[config.mk]
export PLATFORM = ihp-sg13g2
export DESIGN_NAME = seq_detector_param
export DESIGN_NICKNAME = d
export VERILOG_FILES = /design/src/rtl/seq_detector_param.sv
export SDC_FILE = /design/constraint.sdc
export NUM_CORES = 1
export LEC_CHECK = 0
export BUFFER_PORTS_ARGS = -buffer_cell sg13g2_buf_2
export CORE_AREA = 18 18 81 84
export DETAILED_ROUTE_END_ITERATION = 7
export DIE_AREA = 0 0 99 102
export PLACE_DENSITY = 0.7
export SKIP_CTS_REPAIR_TIMING = 1
export SYNTH_ARGS = -nofsm -noshare
export SYNTH_HDL_FRONTEND = slang
export SYNTH_SLANG_ARGS = --single-unit
export TNS_END_PERCENT = 10
[constraint.sdc]
create_clock -name clk -period 1.83 [get_ports clk]
set_input_delay 0.549 -clock clk [delete_from_list [all_inputs] [get_ports clk]]
set_output_delay 0.549 -clock clk [all_outputs]
set_load 0.01 [all_outputs]
[src/rtl/seq_detector_param.sv]
// rtl/seq_detector_param.sv - runtime-programmable Mealy serial pattern detector with match counter
module seq_detector_param #(
  parameter int                 PAT_W   = 4,
  parameter logic [PAT_W-1:0]   PATTERN = 4'b1001,
  parameter int                 CNT_W   = 8
) (
  input  logic             clk,
  input  logic             reset,
  input  logic             en,
  input  logic             din,
  input  logic             overlap,
  input  logic             pat_load,
  input  logic [PAT_W-1:0] pat_in,
  input  logic             cnt_clr,
  output logic             y,
  output logic             y_q,
  output logic [CNT_W-1:0] match_cnt,
  output logic             cnt_sat
);

  localparam int               FW       = $clog2(PAT_W);
  localparam logic [FW-1:0]    FILL_MAX = FW'(PAT_W - 1);
  localparam logic [CNT_W-1:0] CNT_MAX  = '1;

  logic [PAT_W-1:0] pat_q, pat_d;
  logic [PAT_W-2:0] hist_q, hist_d;
  logic [FW-1:0]    fill_q, fill_d;
  logic [CNT_W-1:0] cnt_q, cnt_d;
  logic             sat_q, sat_d;
  logic             y_d;
  logic [PAT_W-1:0] window;

  // The current din completes the window; hist holds the PAT_W-1 bits before it.
  assign window = {hist_q, din};

  always_comb begin
    pat_d  = pat_q;
    hist_d = hist_q;
    fill_d = fill_q;
    cnt_d  = cnt_q;
    sat_d  = sat_q;
    y_d    = reset & en & ~pat_load & (fill_q == FILL_MAX) & (window == pat_q);

    if (pat_load) begin
      pat_d  = pat_in;
      hist_d = '0;
      fill_d = '0;
    end else if (en) begin
      if (y_d && !overlap) begin
        hist_d = '0;
        fill_d = '0;
      end else begin
        hist_d = window[PAT_W-2:0];
        fill_d = (fill_q == FILL_MAX) ? fill_q : fill_q + 1'b1;
      end
    end

    // Clear wins over a same-cycle match, so that match is not counted.
    if (cnt_clr) begin
      cnt_d = '0;
      sat_d = 1'b0;
    end else begin
      if (y_d && (cnt_q != CNT_MAX)) cnt_d = cnt_q + 1'b1;
      sat_d = sat_q | (cnt_d == CNT_MAX);
    end
  end

  always_ff @(posedge clk or negedge reset) begin
    if (!reset) begin
      pat_q  <= PATTERN;
      hist_q <= '0;
      fill_q <= '0;
      cnt_q  <= '0;
      sat_q  <= 1'b0;
      y_q    <= 1'b0;
    end else begin
      pat_q  <= pat_d;
      hist_q <= hist_d;
      fill_q <= fill_d;
      cnt_q  <= cnt_d;
      sat_q  <= sat_d;
      y_q    <= y_d;
    end
  end

  assign y         = y_d;
  assign match_cnt = cnt_q;
  assign cnt_sat   = sat_q;

endmodule

# Word-level counts from Yosys, hierarchy flattened
# Index checks and enable logic that the tools add are counted.
# op_classes
eq_ne	5
n_reduce_logical	5
add_sub_neg	2
n_mux	11
n_bitwise	6
# op_table
operator	n
8-bit 2-to-1 mux	3
3-bit 2-to-1 mux	3
8-bit by 1-bit adder with 8-bit output (second input constant)	1
8-bit == test (second input constant)	1
2-bit 2-to-1 mux	4
8-bit inequality test (second input constant)	1
1-bit AND	4
4-bit == test	1
3-bit inequality test (second input constant)	1
2-bit by 1-bit adder with 2-bit output (second input constant)	1
2-bit == test (second input constant)	1
1-bit logical AND	2
2-bit AND reduction	1
2-bit nonzero test	1
1-bit zero test	1
1-bit 2-to-1 mux	1
1-bit NOT	1
1-bit OR	1
# totals
input_bits	11
output_inout_bits	11
regBits	19

# Longest topological paths before layout
# Gate-level depths: netlist of the first run.
# logic_depth
depth_word	10
mapped_depth	5
depth_no_buf	5

# Least setup slack after synthesis of the first run
# Ideal clock, no wire load.
# synth_timing
path_kind	in2out
startpoint	input din
endpoint	output y
n_path_buf	0
slack_ns	0.222
arrival_time_ns	1.059
cell_stages	4
cell_sequence	xnor2_1 nor4_1 nand2_1 inv_1
# synth_via
elab_chain_cells	2
# synth_lines
element	line_no	text
start: declaration	10	input logic din,
4-bit == test	42	y_d = reset & en & ~pat_load & (fill_q == FILL_MAX) & (window == pat_q);
1-bit AND	42	
end: declaration	15	output logic y,
# Every way passes these cells.

# Final worst setup path of the first run
# layout_timing
startpoint	input reset
endpoint	output y
# layout_via
elab_chain_cells	4
# layout_lines
element	line_no	text
start: declaration	8	input logic reset,
1-bit AND (4 in a row)	42	
# Every way passes these cells.

==> results by group, run 1 <==
Floorplan
  • Die height: 102 um
  • Tapcells inserted: 0
  • Core area: 4010 um^2
  • IO Pins: 22
  • Initial Util: between 40% and 50%
  • Cell Rows: 17
  • Die Wd: 99 um
  • Die footprint: 10,100 um^2

Setup path
  • CP Launch Type: primary input
  • Crit end category: output port
  • Crit-path cells: buf_2 -> nor2b_2 -> and4_1 -> nand2_1 -> inv_1 -> buf_2
  • Crit path largest cell delay: 170 ps
  • CP max-delay cell: and4_1
  • Most common cell type on the critical path: buf_2
  • Worst EP arrival: about 1100 ps
  • Critical path class: primary input to output port
  • Critical Path Fanout Max: 4
  • CP Data Required Time: about 1300 ps

Global route
  • Initial antenna violation count: 0
  • Total GRT Usage: 4.82%
  • Pin count of the biggest net entering global routing: 9
  • Vias in the first global route: between 800 and 900
  • First-pass GRT wire length: 5.23 mm
  • Global route overflow: 0

Routing
  • Metal3 routed WL: 1.44 mm
  • WL Metal2: 1.70 mm
  • Wire length on Metal4: around 130 um
  • Antenna-violating nets left: 0
  • Routed wire length: around 3.3 mm
  • Vias post-DR: around 860
  • Post-DR vias/cell: roughly 6.2
  • Iteration-0 DRC Markers: 90
  • Pre-Repair DR Iteration Count: 4
  • Drt drc: 0
  • Avg WL per Cell: between 20 and 25 um

CTS
  • CTS buffer count: 5
  • Worst-path clk slew: approximately 60 ps
  • Clock Tree Root: buf_2
  • CTS tree: done
  • H-Tree Level Count: 2
  • Clk Latency, worst-skew pair: roughly 190 ps
  • CTS sink cnt: 19
  • Clock Path Buffers: 2

Pwr
  • Switch share: around 16%
  • Worst vdd ir: approximately 0.0018 V
  • P per Cell Area: around 370 nW/um^2
  • Clock power frac: approximately a fifth
  • Comb power frac: between 6 and 7%
  • Int Power: between 600 and 700 uW
  • Sequential share of power: 74.9%
  • NetSw: ~120 uW
  • Final Total Pwr: slightly below 800 uW
  • Pleak: roughly 0.13 uW

Timing
  • FMAX: roughly 0.6 GHz
  • Unrepaired setup endpoints after global routing: false
  • TNS Setup: 0 ps
  • Crit path time final: about 1700 ps
  • Skew final: between 3 and 4 ps
  • Final setup fails: 0
  • Max-fanout violation count: 0
  • Rel. slew slack: just over 90%
  • Final Hold Viols: 0
  • Period utilisation layout: a little over 90%
  • Fin. max-slew vios: 0
  • Worst slew pin tran: approximately 210 ps

Cells and area
  • Commonest non-fill, non-tap cell in the layout: buf_2
  • Fin util: around 53%
  • Most frequent cells in the layout: buf_2, dfrbpq_1, nor2_1, buf_1, inv_1
  • Share of cells above drive strength 1: 21.7%
  • Antenna cells: 0
  • Syn-to-layout area delta: 15.8%
  • Fin nets: 150
  • Number of filler cells placed in the layout: between 200 and 250

Yosys
  • Yosys reg bits: 19
  • Mapped Avg Cell Area: ~17 um^2
  • Sequential-to-total area share from yosys stat: a little over 50%
  • Yosys warns: 1
  • Syn_nets: around 120
  • Synthesized area: 1830 um^2
  • Count of cell types in the netlist: 24
  • Syn Inst Count: between 100 and 150

Placed design
  • Dpl hpwl: 2.55 mm
  • Gp weighted congestion: ~0.50
  • Port Buf Inserts: 21

Min path
  • Worst hold path type: flop to flop

Run
  • MaxCap Viol Count: 0

Run status
  • Status: completed
power by group through the flow:
stage	Combinational, uW	Clock (uW)	Sequential [uW]
finish	49.8	144	580
global route	55.4	166	579
CTS	48.4	147	579
detailed placement	48.4	0	589
global placement	46.6	0	588
floorplan	28.4	0	586
kinds of logic (layout without fill, tap and decap cells):
family          Yosys count  count (layout)  synth area share, %
compound gates           13              13                 7.36
xor+xnor                  4               4                 3.18
buf+inv                  11              43                 3.68
flops                    19              19                 51.0
mux                       6               6                 5.96
simple gates             53              53                 28.8
synthesized netlist by cell type:
master    number  area, um^2
dfrbpq_1      19         931
nand2b_1       3        27.2
mux2_1         6         109
xnor2_1        2        29.0
xor2_1         2        29.0
inv_1          7        38.1
nor3_1         3        27.2
and4_1         3        43.5
a21oi_1        6        54.4
and2_1         2        18.1
nor3_2         1        16.3
buf_1          4        29.0
nand3b_1       3        38.1
nand4_1        5        54.4
o21ai_1        4        36.3
nor2b_1        6        54.4
nor4_2         1        21.8
nor4_1         4        43.5
nor2b_2        1        12.7
nand3_1        1        9.07
nor2_1        11        79.8
a221oi_1       3        43.5
nand2_1        7        50.8
or4_1          2        29.0
sequential cells by signal (all words and copies together) (netlist names):
register / cells
hist_q: 3
y_q: 1
fill_q: 2
match_cnt: 8
pat_q: 4
cnt_sat: 1
through the flow:
stage | hold WS, ps | worst slack [ps] | area [um^2] | cells
finish | 329 | 141 | 2110 | 138
global route | 355 | 42.4 | 2110 | 138
CTS | 333 | 85.7 | 2100 | 138
detailed placement | 314 | 90.9 | 2050 | 132
global placement | 307 | 117 | 2050 | 132
floorplan | 283 | 222 | 1830 | 106
area by class of cell:
cell class / count / area, um^2 / area share (%)
Sequential cell: 19 / 931 / 44.0
Multi-Input combinational cell: 76 / 838 / 39.7
Timing Repair Buffer: 30 / 256 / 12.1
Clock buffer: 5 / 45.4 / 2.15
Inverter: 7 / 38.1 / 1.80
Clock inverter: 1 / 5.44 / 0.258
critical path: cells and delay by family:
kind | cells | cell delay (ps)
and+or+nand+nor | 3 | 340
buffers and inverters | 3 | 240
path summary, 6_finish.rpt:
kind                                  startpoint  depth (start not counted)  slack [ps]                endpoint
max in group asynchronous                  reset                          3         860           y_q$_DFF_PN0_
min                         pat_q[0]$_DFFE_PN1P_                          2         330    pat_q[0]$_DFFE_PN1P_
max reg2reg                hist_q[1]$_DFFE_PN0P_                          4         660  match_cnt[5]$_DFF_PN0_
max                                        reset                          6         140                       y
min reg2reg                 pat_q[0]$_DFFE_PN1P_                          2         330    pat_q[0]$_DFFE_PN1P_
min in group asynchronous                  reset                          2         690    pat_q[0]$_DFFE_PN1P_
layer usage:
metal / part of all wire, % / up-vias / global-route usage [%]
Metal5: 0 / - / 0
Metal4: 4.1 / 0 / 0
Metal3: 44 / 25 / 7.13
Metal2: 52 / 378 / 12.7
Metal1: - / 456 / -
(Power assumes the default switching activity.)
==> inputs of run 2 (changes only) <==
==> constraint.sdc (replaced) <==
create_clock -name clk -period 1.83 [get_ports clk]
set_input_delay 0.549 -clock clk [delete_from_list [all_inputs] [get_ports clk]]
set_output_delay 0.549 -clock clk [all_outputs]
set_load 0.05 [all_outputs]
==> results by group, run 2 (synthesis gave the netlist of run 1 again) <==
Run status
  • Status: completed (unchanged)

Setup path
  • Critical path class: primary input to output port (unchanged)
  • Crit-path cells: buf_2 -> nor2b_2 -> and4_1 -> nand2_1 -> inv_1 -> buf_2 (unchanged)
  • CP Data Required Time: 1280 ps (about the same)
  • CP max-delay cell: and4_1 (unchanged)
  • Critical Path Fanout Max: 2 (was 4)
  • Crit end category: output port (unchanged)
  • Crit path largest cell delay: 180 ps (was 170 ps)
  • Worst path top cell family by delay: simple AND/OR/NAND/NOR gates (unchanged)
  • Most common cell type on the critical path: buf_2 (unchanged)
  • CP Launch Type: primary input (unchanged)
  • Buffers and inverters on the worst path: 3 (unchanged)
  • Worst EP arrival: 1170 ps (was 1140 ps)

Timing
  • Crit path time final: 1710 ps (was 1690 ps)
  • Unrepaired setup endpoints after global routing: false (unchanged)
  • Worst slew pin tran: 213 ps (was 214 ps)
  • TNS Setup: 0 ps (unchanged)
  • Period utilisation layout: 93.7% (was 92.3%)
  • Final setup fails: 0 (unchanged)
  • Final Hold Viols: 0 (unchanged)
  • Max-fanout violation count: 0 (unchanged)
  • Skew final: 7.57 ps (was 3.58 ps)
  • Rel. slew slack: 91.5% (about the same)
  • FMAX: 0.583 GHz (was 0.592 GHz)
  • Fin. max-slew vios: 0 (unchanged)

Cells and area
  • Number of filler cells placed in the layout: 236 (was 231)
  • Max reg flops: 8 (unchanged)
  • Fin nets: 151 (was 150)
  • Final Instance Area: 2120 um^2 (was 2110 um^2)
  • Commonest non-fill, non-tap cell in the layout: buf_2 (unchanged)
  • Most frequent cells in the layout: buf_2, dfrbpq_1, nor2_1, buf_1, inv_1 (unchanged)
  • Area of the multi-input gates: 838 um^2 (unchanged)
  • Share of cells above drive strength 1: 21.6% (was 21.7%)
  • Syn-to-layout area delta: 16.2% (was 15.8%)
  • Antenna cells: 0 (unchanged)
  • Sequential cell area: 931 um^2 (unchanged)

Min path
  • Worst hold path type: flop to flop (unchanged)

Global route
  • Global route overflow: 0 (unchanged)
  • Total GRT Usage: 4.91% (was 4.82%)
  • Initial antenna violation count: 0 (unchanged)
  • First-pass GRT wire length: 5.39 mm (was 5.23 mm)
  • Pin count of the biggest net entering global routing: 9 (unchanged)
  • Vias in the first global route: 894 (was 854)

Placed design
  • Placed Area: 2060 um^2 (was 2050 um^2)
  • Gp weighted congestion: 0.495 (about the same)
  • Dpl hpwl: 2.61 mm (was 2.55 mm)
  • Port Buf Inserts: 21 (unchanged)

Routing
  • Antenna-violating nets left: 0 (unchanged)
  • Pre-Repair DR Iteration Count: 4 (unchanged)
  • Vias post-DR: 867 (was 859)
  • Routed wire length: 3.30 mm (was 3.27 mm)
  • Wire length on Metal4: 40 um (was 133 um)
  • WL Metal2: 1.85 mm (was 1.70 mm)
  • Iteration-0 DRC Markers: 106 (was 90)
  • Metal3 routed WL: 1.41 mm (was 1.44 mm)
  • Drt drc: 0 (unchanged)
  • Avg WL per Cell: 23.7 um (about the same)
  • Post-DR vias/cell: 6.24 (was 6.22)

Pwr
  • P per Cell Area: 364 nW/um^2 (was 366 nW/um^2)
  • Worst vdd ir: 0.00241 V (was 0.00185 V)
  • Pleak: 0.124 uW (was 0.127 uW)

CTS
  • CTS sink cnt: 19 (unchanged)
  • H-Tree Level Count: 2 (unchanged)
  • CTS buffer count: 5 (unchanged)
  • Clock Tree Root: buf_2 (unchanged)
  • CTS tree: done (unchanged)
  • Worst-path clk slew: 50 ps (was 60 ps)
  • Clock Path Buffers: 2 (unchanged)
  • Clk Latency, worst-skew pair: 190 ps (about the same)

Floorplan
  • Core area: 4010 um^2 (unchanged)
  • IO Pins: 22 (unchanged)
  • Die height: 102 um (unchanged)
  • Cell Rows: 17 (unchanged)
  • Die Wd: 99 um (unchanged)
  • Die footprint: 10,100 um^2 (unchanged)
  • Tapcells inserted: 0 (unchanged)
  • Initial Util: 45.5% (unchanged)

Run
  • MaxCap Viol Count: 0 (unchanged)
run 2: cell type report:
cell class	count	area share, %
flip-flops and latches	19	43.9
multi-input cells	76	39.5
repair buffers	31	12.4
clock buffers	5	2.14
inverters	7	1.80
clock inverters	1	0.257
run 2: final timing paths:
kind,slack [ps],end,from,cells after the start
worst max register to register,640,match_cnt[5]$_DFF_PN0_,hist_q[0]$_DFFE_PN0P_,4
worst min-delay path,320,fill_q[1]$_DFFE_PN0P_,fill_q[1]$_DFFE_PN0P_,2
worst max-delay path,120,y,reset,6
min in group asynchronous,700,pat_q[3]$_DFFE_PN1P_,reset,2
max in group asynchronous,840,match_cnt[5]$_DFF_PN0_,reset,3
worst min register to register,320,fill_q[1]$_DFFE_PN0P_,fill_q[1]$_DFFE_PN0P_,2
run 2: power breakdown:
group	switching, uW	total, uW	internal [uW]
clock network	85.5	141	55.9
registers	7.95	580	572
logic	27.0	50.3	23.3
run 2: routing by layer:
metal	GRT usage, %	share of wire (%)
Metal3	6.84	43
Metal5	0	0
Metal4	0	1.2
Metal2	13.5	56
run 2: per-stage QoR:
stage / hold slack, ps / power, uW / instances / util [%] / worst slack (ps)
floorplan: 283 / 615 / 106 / - / 105
global placement: 306 / 635 / 133 / 51.4 / 86.3
detailed placement: 310 / 637 / 133 / 51.4 / 55.2
CTS: 328 / 774 / 139 / 52.6 / 53.5
global route: 347 / 799 / 139 / 52.9 / 39.9
finish: 324 / 771 / 139 / 52.9 / 116
run 2: tightest hold or removal path: stages (launching register included):
cell and delay [ps]:
dfrbpq_1 210, a21oi_1 50, nor3_1 40
